`config.mk`:
```
export PLATFORM = ihp-sg13g2
export DESIGN_NAME = obf_unlock_ctrl
export DESIGN_NICKNAME = d
export VERILOG_FILES = /design/src/rtl/obf_pkg.sv /design/src/rtl/obf_shift_tx.sv /design/src/rtl/obf_unlock_ctrl.sv
export SDC_FILE = /design/constraint.sdc
export NUM_CORES = 1
export LEC_CHECK = 0
export BUFFER_PORTS_ARGS = -buffer_cell sg13g2_buf_2
export CORE_MARGIN = 24
export CORE_UTILIZATION = 50
export DETAILED_ROUTE_END_ITERATION = 12
export PLACE_DENSITY_LB_ADDON = 0.05
export SYNTH_ARGS = -nofsm -noshare
export SYNTH_HDL_FRONTEND = slang
export SYNTH_SLANG_ARGS = --single-unit
```
`constraint.sdc`:
```
create_clock -name clk -period 1.1 [get_ports clk]
set_clock_uncertainty 0.2 [all_clocks]
set_input_delay 0.22 -clock clk [delete_from_list [all_inputs] [get_ports clk]]
set_output_delay 0.22 -clock clk [all_outputs]
set_load 0.01 [all_outputs]
```
`src/rtl/obf_pkg.sv`:
```
// Shared types and constants for the key-locked FSM unlock controller.
package obf_pkg;

  typedef enum logic [2:0] {
    IDLE,
    CORE_RST,
    LOAD,
    PROBE,
    CHECK,
    UNLOCKED,
    LOCKOUT
  } state_t;

  localparam int KEY_W_DEF = 5;

  // Key accepted by the group's locked core; benches use it as the correct key.
  localparam logic [KEY_W_DEF-1:0] GROUP_KEY = 5'b10001;

endpackage

```
`src/rtl/obf_shift_tx.sv`:
```
// Load/shift-out register, MSB first, with a bit counter flagging the last bit.
module obf_shift_tx #(
  parameter int W = 5
) (
  input  logic         clk,
  input  logic         rst_n,
  input  logic         load,
  input  logic         shift,
  input  logic [W-1:0] din,
  output logic         bit_out,
  output logic         last
);

  localparam int CW = $clog2(W + 1);

  logic [W-1:0]  sr;
  logic [CW-1:0] cnt;

  always_ff @(posedge clk or negedge rst_n) begin
    if (!rst_n) begin
      sr  <= '0;
      cnt <= '0;
    end else if (load) begin
      sr  <= din;
      cnt <= '0;
    end else if (shift) begin
      sr  <= sr << 1;
      cnt <= cnt + 1'b1;
    end
  end

  assign bit_out = sr[W-1];
  // High while the bit currently on bit_out is the final one of the word.
  assign last    = (cnt == CW'(W - 1));

endmodule

```
`src/rtl/obf_unlock_ctrl.sv`:
```
// Unlock controller: resets the locked core, shifts in the key, probes and
// checks the core response, then forwards user traffic or counts the failure.
module obf_unlock_ctrl
  import obf_pkg::*;
#(
  parameter int               KEY_W      = KEY_W_DEF,
  parameter int               RST_CYCLES = 2,
  parameter int               PROBE_W    = 3,
  parameter logic [PROBE_W-1:0] PROBE_SEQ = 3'b111,
  parameter logic             PROBE_EXP  = 1'b1,
  parameter logic             CHECK_PAD  = 1'b0,
  parameter int               MAX_TRIES  = 3
) (
  input  logic                           clk,
  input  logic                           rst_n,
  input  logic                           start,
  input  logic [KEY_W-1:0]               key_in,
  input  logic                           relock,
  input  logic                           user_x,
  input  logic                           core_out,
  output logic                           fsm_x,
  output logic                           core_rst_n,
  output logic                           busy,
  output logic                           unlocked,
  output logic                           fail_pulse,
  output logic                           locked_out,
  output logic [$clog2(MAX_TRIES+1)-1:0] fail_cnt
);

  localparam int FW = $clog2(MAX_TRIES + 1);
  localparam int RW = $clog2(RST_CYCLES + 1);

  state_t        state, state_nxt;
  logic [RW-1:0] rst_cnt;
  logic          relock_flag;
  logic          accept;
  logic          chk_fail;
  logic [FW-1:0] fail_inc;
  logic          key_bit, key_last;
  logic          pr_bit, pr_last;
  logic          crst_dec;

  assign accept   = (state == IDLE) && start;
  assign chk_fail = (state == CHECK) && (core_out != PROBE_EXP);
  assign fail_inc = fail_cnt + 1'b1;

  obf_shift_tx #(.W(KEY_W)) u_key (
    .clk     (clk),
    .rst_n   (rst_n),
    .load    (accept),
    .shift   (state == LOAD),
    .din     (key_in),
    .bit_out (key_bit),
    .last    (key_last)
  );

  obf_shift_tx #(.W(PROBE_W)) u_probe (
    .clk     (clk),
    .rst_n   (rst_n),
    .load    (accept),
    .shift   (state == PROBE),
    .din     (PROBE_SEQ),
    .bit_out (pr_bit),
    .last    (pr_last)
  );

  always_ff @(posedge clk or negedge rst_n) begin
    if (!rst_n) begin
      state       <= IDLE;
      rst_cnt     <= '0;
      relock_flag <= 1'b0;
      fail_pulse  <= 1'b0;
      fail_cnt    <= '0;
    end else begin
      state      <= state_nxt;
      rst_cnt    <= (state == CORE_RST) ? rst_cnt + 1'b1 : '0;
      fail_pulse <= chk_fail;
      // The relock flag steers the CORE_RST exit back to IDLE instead of LOAD.
      if (state == UNLOCKED && relock)
        relock_flag <= 1'b1;
      else if (state == CORE_RST && state_nxt != CORE_RST)
        relock_flag <= 1'b0;
      if (chk_fail && fail_cnt != FW'(MAX_TRIES))
        fail_cnt <= fail_inc;
    end
  end

  always_comb begin
    state_nxt  = state;
    fsm_x      = 1'b0;
    crst_dec   = 1'b1;
    busy       = 1'b0;
    unlocked   = 1'b0;
    locked_out = 1'b0;
    case (state)
      IDLE: begin
        if (start) state_nxt = CORE_RST;
      end
      CORE_RST: begin
        crst_dec = 1'b0;
        busy     = 1'b1;
        if (rst_cnt == RW'(RST_CYCLES - 1))
          state_nxt = relock_flag ? IDLE : LOAD;
      end
      LOAD: begin
        busy  = 1'b1;
        fsm_x = key_bit;
        if (key_last) state_nxt = PROBE;
      end
      PROBE: begin
        busy  = 1'b1;
        fsm_x = pr_bit;
        if (pr_last) state_nxt = CHECK;
      end
      CHECK: begin
        busy  = 1'b1;
        fsm_x = CHECK_PAD;
        if (core_out == PROBE_EXP)
          state_nxt = UNLOCKED;
        else if (fail_inc == FW'(MAX_TRIES))
          state_nxt = LOCKOUT;
        else
          state_nxt = IDLE;
      end
      UNLOCKED: begin
        unlocked = 1'b1;
        fsm_x    = user_x;
        if (relock) state_nxt = CORE_RST;
      end
      LOCKOUT: begin
        crst_dec   = 1'b0;
        locked_out = 1'b1;
      end
      default: state_nxt = IDLE;
    endcase
  end

  // Keep the core in reset for as long as the controller itself is in reset.
  assign core_rst_n = rst_n & crst_dec;

endmodule

```
---- Word level (Yosys, flattened, before mapping) ----
Cells that the tools add are included.
W data, S select, Z words.
word-level totals
  output and inout bits ................... 8
  input port bits ......................... 11
  logic and storage cells ................. 63
  bits in registers ....................... 22
cells by class
  eq/ne operators ......................... 12
  reduce and logical (&&, ||, !) cells .... 11
  mux-type cells .......................... 25
  bitwise operators ....................... 2
  add/sub/neg operators ................... 4
operator list
  cell                   count
  $mux W3                11
  $pmux W3 S7            1
  $eq A3 B3 Y1 const B   4
  $mux W5                2
  $mux W2                4
  $add A2 B1 Y2 const B  3
  $eq A3 B2 Y1 const B   2
  $mux W1                6
  $reduce_bool A2 Y1     3
  $logic_and A1 B1 Y1    5
  $eq A2 B2 Y1 const B   2
  $reduce_or A4 Y1       1
  $add A3 B1 Y3 const B  1
  $eq A3 B1 Y1 const B   1
  $logic_not A3 Y1       1
  $ne A3 B1 Y1 const B   1
  $pmux W1 S3            1
  $eq A2 B1 Y1 const B   1
  $ne A2 B2 Y1 const B   1
  $reduce_or A2 Y1       1
  $and A1 B1 Y1          1
  $not A1 Y1             1

---- Logic depth before layout (Yosys ltp) ----
Gate-level depths: netlist of the first run.
  word-level depth ........................ 9
  gate-level depth with buffers ........... 7
  depth with buffers taken out ............ 4

---- By module ----
From an unflattened synthesis of the first run, not the netlist that was laid out.
second synthesis, totals
  cell total of the unflattened synthesis .. 127
  area total of the unflattened synthesis .. 2099.2 um^2
by module, submodules not included
  module                  times used  cells an instance  area each (um^2)
  obf_unlock_ctrl         1           66                 997.9
  obf_shift_tx (u_key)    1           39                 698.5
  obf_shift_tx (u_probe)  1           22                 402.8

---- Worst setup path after synthesis of the first run ----
OpenSTA, ideal clock, no wires.
  path type ............................... flip-flop to output port
  from .................................... reg state[0]
  to ...................................... out fsm_x
  buffers on the path ..................... 1
  stages on the path, launching flop included .. 6
  path slack .............................. -49 ps
  arrival time ............................ 729 ps
  path through ............................ dfrbpq_1 buf_2 nor2b_1 and2_1 nand2_1 o21ai_1
between the ends
  longest elaborated chain between the ends .. 2
  elaborated cells on any way between the ends .. 4
RTL lines
  what                                          line                   RTL
  start: declaration                            obf_unlock_ctrl.sv:33  state_t state, state_nxt;
  start signal: assignment                      obf_unlock_ctrl.sv:75  state <= state_nxt;
  $eq A3 B3 Y1 or $eq A3 B2 Y1 (tied branches)  obf_unlock_ctrl.sv:95  case (state)
  $pmux W1 S3 *                                 obf_unlock_ctrl.sv:95
  end: declaration                              obf_unlock_ctrl.sv:21  output logic fsm_x,
Mark *: on every way between the ends. The rest lies on a longest branch, timed or not.

---- Final worst setup path of the first run ----
  from .................................... reg state[0]
  to ...................................... out core_rst_n
between the ends
  longest elaborated chain between the ends .. 4
  elaborated cells on any way between the ends .. 5
RTL lines
  what                                          line                    RTL
  $eq A3 B1 Y1 or $eq A3 B3 Y1 (tied branches)  obf_unlock_ctrl.sv:95
  $reduce_or A2 Y1 (no source line) *           --
  $mux W1 *                                     obf_unlock_ctrl.sv:95
  $and A1 B1 Y1 *                               obf_unlock_ctrl.sv:139  assign core_rst_n = rst_n & crst_dec;
  end: declaration                              obf_unlock_ctrl.sv:22   output logic core_rst_n,
Marks and branches as above.

==> results of run 1 <==
-- how the worst max path moves through the flow --
stage	cells after the start	to
final	4	core_rst_n
after global routing	5	busy
after CTS	5	fsm_x
after detailed placement	5	fsm_x
after global placement	4	locked_out
after floorplan	5	u_key.sr[1]
-- registers in the layout, indices dropped and copies added (netlist names) --
register and cells:
u_key.sr 5, state 3, u_key.cnt 3, u_probe.sr 3, fail_cnt 2, rst_cnt 2
u_probe.cnt 2, fail_pulse 1, relock_flag 1
-- metal layers --
layer   GRT usage  wire length [um]  up-vias
Metal3     0.0661              1580       28
Metal4    0.00191               104        0
Metal5          0                 0        -
Metal2      0.130              2390      438
Metal1          -                 -      517
-- metrics by stage --
step / power [mW] / cells / setup WS [ps]
final: 3.45 / 172 / -187
after detailed placement: 2.91 / 151 / -11.7
after floorplan: 2.56 / 113 / -18.1
after global routing: 3.65 / 172 / -245
after global placement: 2.87 / 151 / 14.9
after CTS: 3.36 / 170 / -180
-- cell type report --
type | count | area, sq um | area share
multi-input cells | 78 | 864 | 0.322
clock buffers | 6 | 52.6 | 0.0196
inverters | 8 | 61.7 | 0.0230
flip-flops and latches | 22 | 1080 | 0.404
repair buffers | 56 | 606 | 0.226
clock inverters | 2 | 10.9 | 0.00407
-- tightest hold or removal path, cell delays in order --
cell,delay [ps]
buf_2,70
nor4_2,50
buf_1,60
-- power breakdown --
part           total, mW  switching [mW]  internal, mW
clock              0.291           0.184         0.107
combinational       1.43           0.639         0.790
sequential          1.73           0.166          1.57
-- timing repair --
action,CTS,global route
setup endpoints to repair,11,24
setup buffers,5,2
pin swaps,6,5
hold endpoints to repair,7,1
gates resized for setup,17,8
-- Yosys cell counts (2+ instances only) --
cell,number,share of area
nand2_1,7,0.025
nand2b_1,4,0.018
mux2_1,8,0.070
nand3_1,3,0.013
nor2_1,8,0.028
nand3b_1,2,0.012
dfrbpq_1,22,0.52
a21oi_1,5,0.022
xor2_1,2,0.014
xnor2_1,2,0.014
nand2_2,2,0.011
o21ai_1,15,0.066
nor2b_1,5,0.022
inv_1,7,0.018
buf_4,2,0.014
and2_1,3,0.013
-- cell families after synthesis --
family / count (synthesis)
multiplexers: 8
XOR/XNOR: 4
buffers and inverters: 13
AO/OA/AOI/OAI: 22
flip-flops: 22
AND/OR/NAND/NOR: 44
==> run metrics, run 1 <==
worst reg2reg path depth=6; CORE AREA=0.00386 sq mm; failing checks=negative setup slack; hold buffers post-CTS=6; hold crit path type=in2reg; FF+latch count, synth=22; Initial Utilization=0.535; CP most frequent cell=buf_2; top_reg_cell synth=dfrbpq_1; DR WL/cell=23.7 um; Simple-Gate Fraction of Synth Area=0.203; YS warnings=1; num ports=19; post-synthesis mux area share=0.0703; CP max FO=5; Final GP Congestion=0.479; n_taps=0; Critical Path Source Type=flip-flop; CP Capture Type=primary output; syn avg cell area=18.3 sq um; Critical Path Max Stage Delay=230 ps; gr ovfl total=0; largest net degree at the start of global routing=9; drt via density=5.72; Clock Tree Buf Depth=2; hold_ws=11.3 ps; Syn-to-layout area delta=29.7%; ANT nets after route=0; DR vias=983; max-fanout violation count=0; most frequent cells in the layout=buf_2 (32), dfrbpq_1 (19), buf_1 (17); Fmax achieved=777 MHz; IO buf count=18; Critical R2R Launch=state[0]; end-of-flow core utilization=0.694; DR pass1 iterations=4; max_cap viols=0; CTS tree=done; TNS Setup=-875 ps; xor/xnor cell area share of the yosys netlist=0.0281; RSZ-0062 raised after global routing=true; hold path startpoint=core_out; Area after DPL=0.00235 sq mm; Clk Latency, worst-skew pair=210 ps; main combinational cell family by area after synthesis=simple AND/OR/NAND/NOR gates; CP cell instances=buf_2 -> nor2_2 -> a221oi_1 -> buf_2; final number of hold-violating endpoints=0; Die ar.=0.0126 sq mm; Post-Synthesis Cells=113; share of layout cells above drive strength 1=0.337; CP startpoint=state[0]; Tcrit/Tclk final=1.17; fillers=185; Max IR drop VDD=15100 uV; antenna violations before repair=0; HPWL after detailed placement=2.96 mm; FP Rows=16; Die Span X=112 um; Tot GR Track Use=0.0475; worst r2r dst=u_probe.cnt[1]; final setup fails=17; CTS clk-pin slew, worst paths=70 ps; synthesized cell area=0.00206 sq mm; leakage power=92.0 nW; Crit Path Class=reg2out; Die Y-Extent=112 um; CTS H-tree lvls=2; first-pass GRT wire length=6.38 mm; outcome=finished, violations left; synth unique cells=32; # DRC=0; final slew viol count=0; final instance area=0.00268 sq mm; WL final=4.07 mm; antenna cell count=0; Slew HR=0.931; clock buffer count from CTS=5; hold-critical path endpoint=fail_pulse; Tightest Pin Transition=174 ps; Critical Path AT=870 ps; worst endpoint required time=680 ps; Seq/Total Area, Yosys=0.522; Final Worst Setup Slack=-187 ps; CP max-delay cell=dfrbpq_2; synthesized net count=124; initial drt markers=61; clock sink count=22; PD cells=1290 mW/mm^2; Final nets=182; minimum clock period=1290 ps; family with the most delay on the worst path=buffers and inverters; compound-cell area share of the yosys netlist=0.101; most common cell after layout, fill and taps aside=buf_2; root buffer cell=buf_2; vias in the first global route=1036; WP buf/inv=2; R2R setup slack=-30 ps; Worst Hold Path Cells=3
Note: power is estimated with default switching activity, not from simulation.
==> inputs of run 2 (changes only) <==
Settings changed: CORE_AREA set to 24 24 87 90, CORE_MARGIN 24 to not set, CORE_UTILIZATION 50 to not set, DIE_AREA set to 0 0 111 114.
Clock period 1.1 ns to 1.39 ns, I/O delays scaled along.
==> run 2 against run 1 <==
The flow now finishes without violations. Register-to-register slack better by 170 ps. Sequential share of layout area up 6.6 points. Cell count down 15%. Critical path type unchanged. Global-route usage down 0.56 points. Largest cell class unchanged. Critical path depth unchanged.
==> run metrics, run 2 (same netlist as run 1, synthesis figures left out) <==
Die Y-Extent=114 um; Metal4 wire len=96 um; WL final=3.58 mm; hold-critical path endpoint=fail_pulse; final number of hold-violating endpoints=0; FP Rows=16; Syn-to-layout area delta=11.6%; leakage power=104 nW; Critical R2R Launch=state[0]; PD cells=1050 mW/mm^2; Crit Path Class=reg2out; HPWL after detailed placement=2.76 mm; Slew HR=0.901; # DRC=0; Worst Hold Path Cells=2; hold path startpoint=core_out; Metal4 GRT Util=0; max_cap viols=0; CTS H-tree lvls=2; most frequent cells in the layout=buf_2 (24), dfrbpq_1 (19), o21ai_1 (15); CP Capture Type=primary output; Reg with most FFs=u_key.sr; Metal3 global-route usage=0.0605; minimum clock period=1320 ps; WL Metal2=2.12 mm; fillers=207; worst endpoint required time=910 ps; Tightest Pin Transition=247 ps; CP max-delay cell=dfrbpq_2; vias in the first global route=882; DR pass1 iterations=4; Initial Utilization=0.543; Tcrit/Tclk final=0.952; hold crit path type=in2reg; register area=0.00108 sq mm; Final nets=158; CORE AREA=0.00380 sq mm; hold_ws=24.0 ps; DR WL/cell=24.4 um; max-fanout violation count=0; Fmax achieved=756 MHz; multi-input logic area=840 sq um; CTS clk-pin slew, worst paths=70 ps; num ports=19; final setup fails=0; ANT nets after route=0; Tot GR Track Use=0.0419; DR WL Metal3=1.37 mm; clock sink count=22; first-pass GRT wire length=5.65 mm; Post-Layout Cell Count=147; Inst Count DP=135; Max IR drop VDD=9080 uV; Final GP Congestion=0.482; DR vias=894; largest net degree at the start of global routing=9; n_taps=0; CP max FO=7; most common cell after layout, fill and taps aside=buf_2; Critical Path AT=850 ps; TNS Setup=0 ps; hold buffers post-CTS=0; Die Span X=111 um; drt via density=6.08; clock buffer count from CTS=5; Critical Path Source Type=flip-flop; initial drt markers=88; root buffer cell=buf_2; Clk Latency, worst-skew pair=200 ps; CTS tree=done; Die ar.=0.0127 sq mm; Metal2 usage=0.115; IO buf count=18; most used routing layer in global routing=Metal2; Clock Tree Buf Depth=2; worst r2r dst=state[1]; worst reg2reg path depth=6; max reg flops=5; CP cell instances=buf_4 -> inv_1 -> nor3_1 -> buf_2; outcome=complete, no violations; antenna cell count=0; final slew viol count=0; gr ovfl total=0; share of layout cells above drive strength 1=0.259; antenna violations before repair=0; R2R setup slack=140 ps; Critical Path Max Stage Delay=230 ps
run 2: cell types whose count changed in the layout (fill, tap and decap cells not counted), moves of 2 or more:
| cell | previous run | this run |
|---|---|---|
| buf_8 | 5 | 0 |
| nor2_1 | 6 | 8 |
| nor2_2 | 3 | 1 |
| dlygate4sd3_1 | 6 | 0 |
| buf_2 | 32 | 24 |
| buf_1 | 17 | 12 |
run 2: power breakdown:
part / total (mW) / internal (mW) / switching, mW
sequential: 1.37 / 1.24 / 0.125
clock: 0.211 / 0.0763 / 0.134
combinational: 0.850 / 0.425 / 0.425
run 2: layer usage:
metal | part of all wire | vias up
Metal1 | - | 464
Metal5 | 0 | -
Metal4 | 0.027 | 0
Metal3 | 0.38 | 23
Metal2 | 0.59 | 407
run 2: worst max-delay path by stage:
stage,start,endpoint,slack (ps),cells after the start
2_1_floorplan,state[0],fsm_x,180,5
3_3_place_gp,state[1],locked_out,160,4
3_5_place_dp,state[0],fsm_x,140,5
4_1_cts,state[0],fsm_x,3,5
5_1_grt,state[0],fsm_x,-1,5
6_report,state[1],locked_out,70,4
run 2: repair_timing:
item	4_1_cts	5_1_grt
setup buffers	1	4
endpoints found under the setup margin	2	4
resized for setup	6	4
run 2: cell type report:
cell class	instances	area share
Clock buffer	5	0.0197
Clock inverter	2	0.00472
Inverter	8	0.0220
Multi-Input combinational cell	78	0.365
Sequential cell	22	0.470
Timing Repair Buffer	32	0.119
run 2: through the flow:
step | setup slack, ps | instance area [sq um] | utilization | power, mW
3_3_place_gp | 165 | 2190 | 0.575 | 2.14
2_1_floorplan | 183 | 2060 | - | 2.02
5_1_grt | -0.988 | 2300 | 0.606 | 2.59
3_5_place_dp | 141 | 2190 | 0.575 | 2.17
6_report | 66.6 | 2300 | 0.606 | 2.43
4_1_cts | 3.46 | 2260 | 0.595 | 2.40
run 2: critical path: cells and delay by family (launching register included):
kind          cells  cell delay (ps)
buf+inv           3              300
flops             1              230
simple gates      1              120
==> inputs of run 3 (changes only) <==
==> constraint.sdc (replaced) <==
create_clock -name clk -period 1.39 [get_ports clk]
set_clock_uncertainty 0.2 [all_clocks]
set_input_delay 0.0695 -clock clk [delete_from_list [all_inputs] [get_ports clk]]
set_output_delay 0.0695 -clock clk [all_outputs]
set_load 0.01 [all_outputs]
==> run 3 against run 2 <==
Largest cell class unchanged. Critical endpoint is now fsm_x. Highest routed layer unchanged. Global-route usage shrank 0.090 points. Sequential share of layout area shrank 2.0 points. Largest power group unchanged. Utilization is 2.6 points higher.
==> run metrics, run 3 (same netlist as run 1, synthesis figures left out) <==
outcome=complete, no violations; Die Y-Extent=114 um; gr ovfl total=0; initial drt markers=114; CP max-delay cell=dfrbpq_2; minimum clock period=1330 ps; most used routing layer in global routing=Metal2; most frequent cells in the layout=buf_2 (23), dfrbpq_1 (20), o21ai_1 (15); Critical Path AT=1060 ps; clock sink count=22; CTS clk-pin slew, worst paths=70 ps; largest net degree at the start of global routing=9; Clock Tree Buf Depth=2; worst endpoint required time=1120 ps; max reg flops=5; vias in the first global route=922; CTS tree=done; DR vias=897; drt via density=5.86; # DRC=0; antenna cell count=0; FP Rows=16; Metal2 usage=0.108; max_cap viols=0; num ports=19; Final Total Pwr=2.40 mW; Clk Latency, worst-skew pair=200 ps; leakage power=101 nW; CP Depth=6; DR WL/cell=23.1 um; Final nets=164; Die ar.=0.0127 sq mm; Tcrit/Tclk final=0.954; n_taps=0; PD cells=999 mW/mm^2; worst r2r dst=state[1]; Crit Path Class=reg2out; Critical Path Max Stage Delay=210 ps; family with the most delay on the worst path=simple AND/OR/NAND/NOR gates; CP startpoint=state[0]; Initial Utilization=0.543; Tot GR Track Use=0.0410; Critical R2R Launch=state[2]; antenna violations before repair=0; CP Capture Type=primary output; Final GP Congestion=0.488; Tightest Pin Transition=235 ps; WP buf/inv=2; worst reg2reg path depth=5; share of layout cells above drive strength 1=0.216; clock buffer count from CTS=5; Reg with most FFs=u_key.sr; final slew viol count=0; root buffer cell=buf_2; hold crit path type=in2reg; IO buf count=18; final setup fails=0; R2R setup slack=160 ps; Area after DPL=0.00219 sq mm; Die Span X=111 um; Fmax achieved=754 MHz; Max IR drop VDD=6230 uV; Syn-to-layout area delta=16.4%; CP cell instances=buf_1 -> nor2b_2 -> and2_2 -> nand2_1 -> o21ai_1 -> buf_2; most common cell after layout, fill and taps aside=buf_2; max-fanout violation count=0; CP max FO=4; DR pass1 iterations=5; CTS H-tree lvls=2; Metal4 GRT Util=0; final number of hold-violating endpoints=0; Critical Path Source Type=flip-flop; final instance area=0.00240 sq mm; Slew HR=0.906; ANT nets after route=0; CORE AREA=0.00380 sq mm; HPWL after detailed placement=2.63 mm; Metal3 global-route usage=0.0622; WL final=3.53 mm; critical path endpoint=fsm_x; first-pass GRT wire length=5.50 mm
## run 3: cell types whose count changed in the layout (fill, tap and decap cells not counted)
cell	delta
buf_2	-1
nor2b_2	-1
inv_1	+1
inv_2	-1
buf_4	-1
dfrbpq_1	+1
dlygate4sd3_1	+8
dfrbpq_2	-1
nor2b_1	+1
## run 3: how the worst min path moves through the flow
stage	from	endpoint	slack, ps	cells after the start
finish	start	u_key.sr[0]	80	5
global route	start	u_probe.cnt[1]	80	4
CTS	start	u_key.sr[0]	70	5
detailed placement	core_out	fail_pulse	40	2
global placement	core_out	fail_pulse	30	2
floorplan	core_out	fail_pulse	-60	1
## run 3: worst min-delay path: stages
cell	delay [ps]
buf_2	60
and3_1	80
buf_1	130
nand2_1	70
o21ai_1	40
## run 3: per-layer routing
| metal | wire length [um] | part of all wire |
|---|---|---|
| Metal2 | 2000 | 0.57 |
| Metal5 | 0 | 0 |
| Metal4 | 102 | 0.029 |
| Metal3 | 1430 | 0.41 |
## run 3: layout make-up
cell class	count	area, sq um
Timing Repair Buffer	38	381
Clock buffer	5	45.4
Inverter	8	49.0
Multi-Input combinational cell	78	836
Fill cell	196	1400
Sequential cell	22	1080
Clock inverter	2	10.9
## run 3: repair_timing
action | 4_1_cts | 5_1_grt
hold buffers | 8 | 0
resized for setup | 1 | 3
endpoints found under the setup margin | 1 | 1
setup buffers | 0 | 2
hold endpoints to repair | 13 | 0
## run 3: report_power, final
group / switching (mW) / internal, mW / total, mW
Sequential: 0.127 / 1.24 / 1.37
Clock: 0.136 / 0.0763 / 0.213
Combinational: 0.409 / 0.413 / 0.822
Total: 0.672 / 1.73 / 2.40
## run 3: per-stage QoR
step / util / setup TNS (ps) / hold slack [ps] / cells / worst slack (ps)
after CTS: 0.626 / 0 / 71.5 / 151 / 2.64
final: 0.632 / 0 / 75.8 / 153 / 63.6
after detailed placement: 0.577 / 0 / 37.4 / 136 / 199
after floorplan: - / 0 / -64.6 / 113 / 264
after global routing: 0.632 / -63.3 / 81.3 / 153 / -63.3
after global placement: 0.577 / 0 / 34.2 / 136 / 217
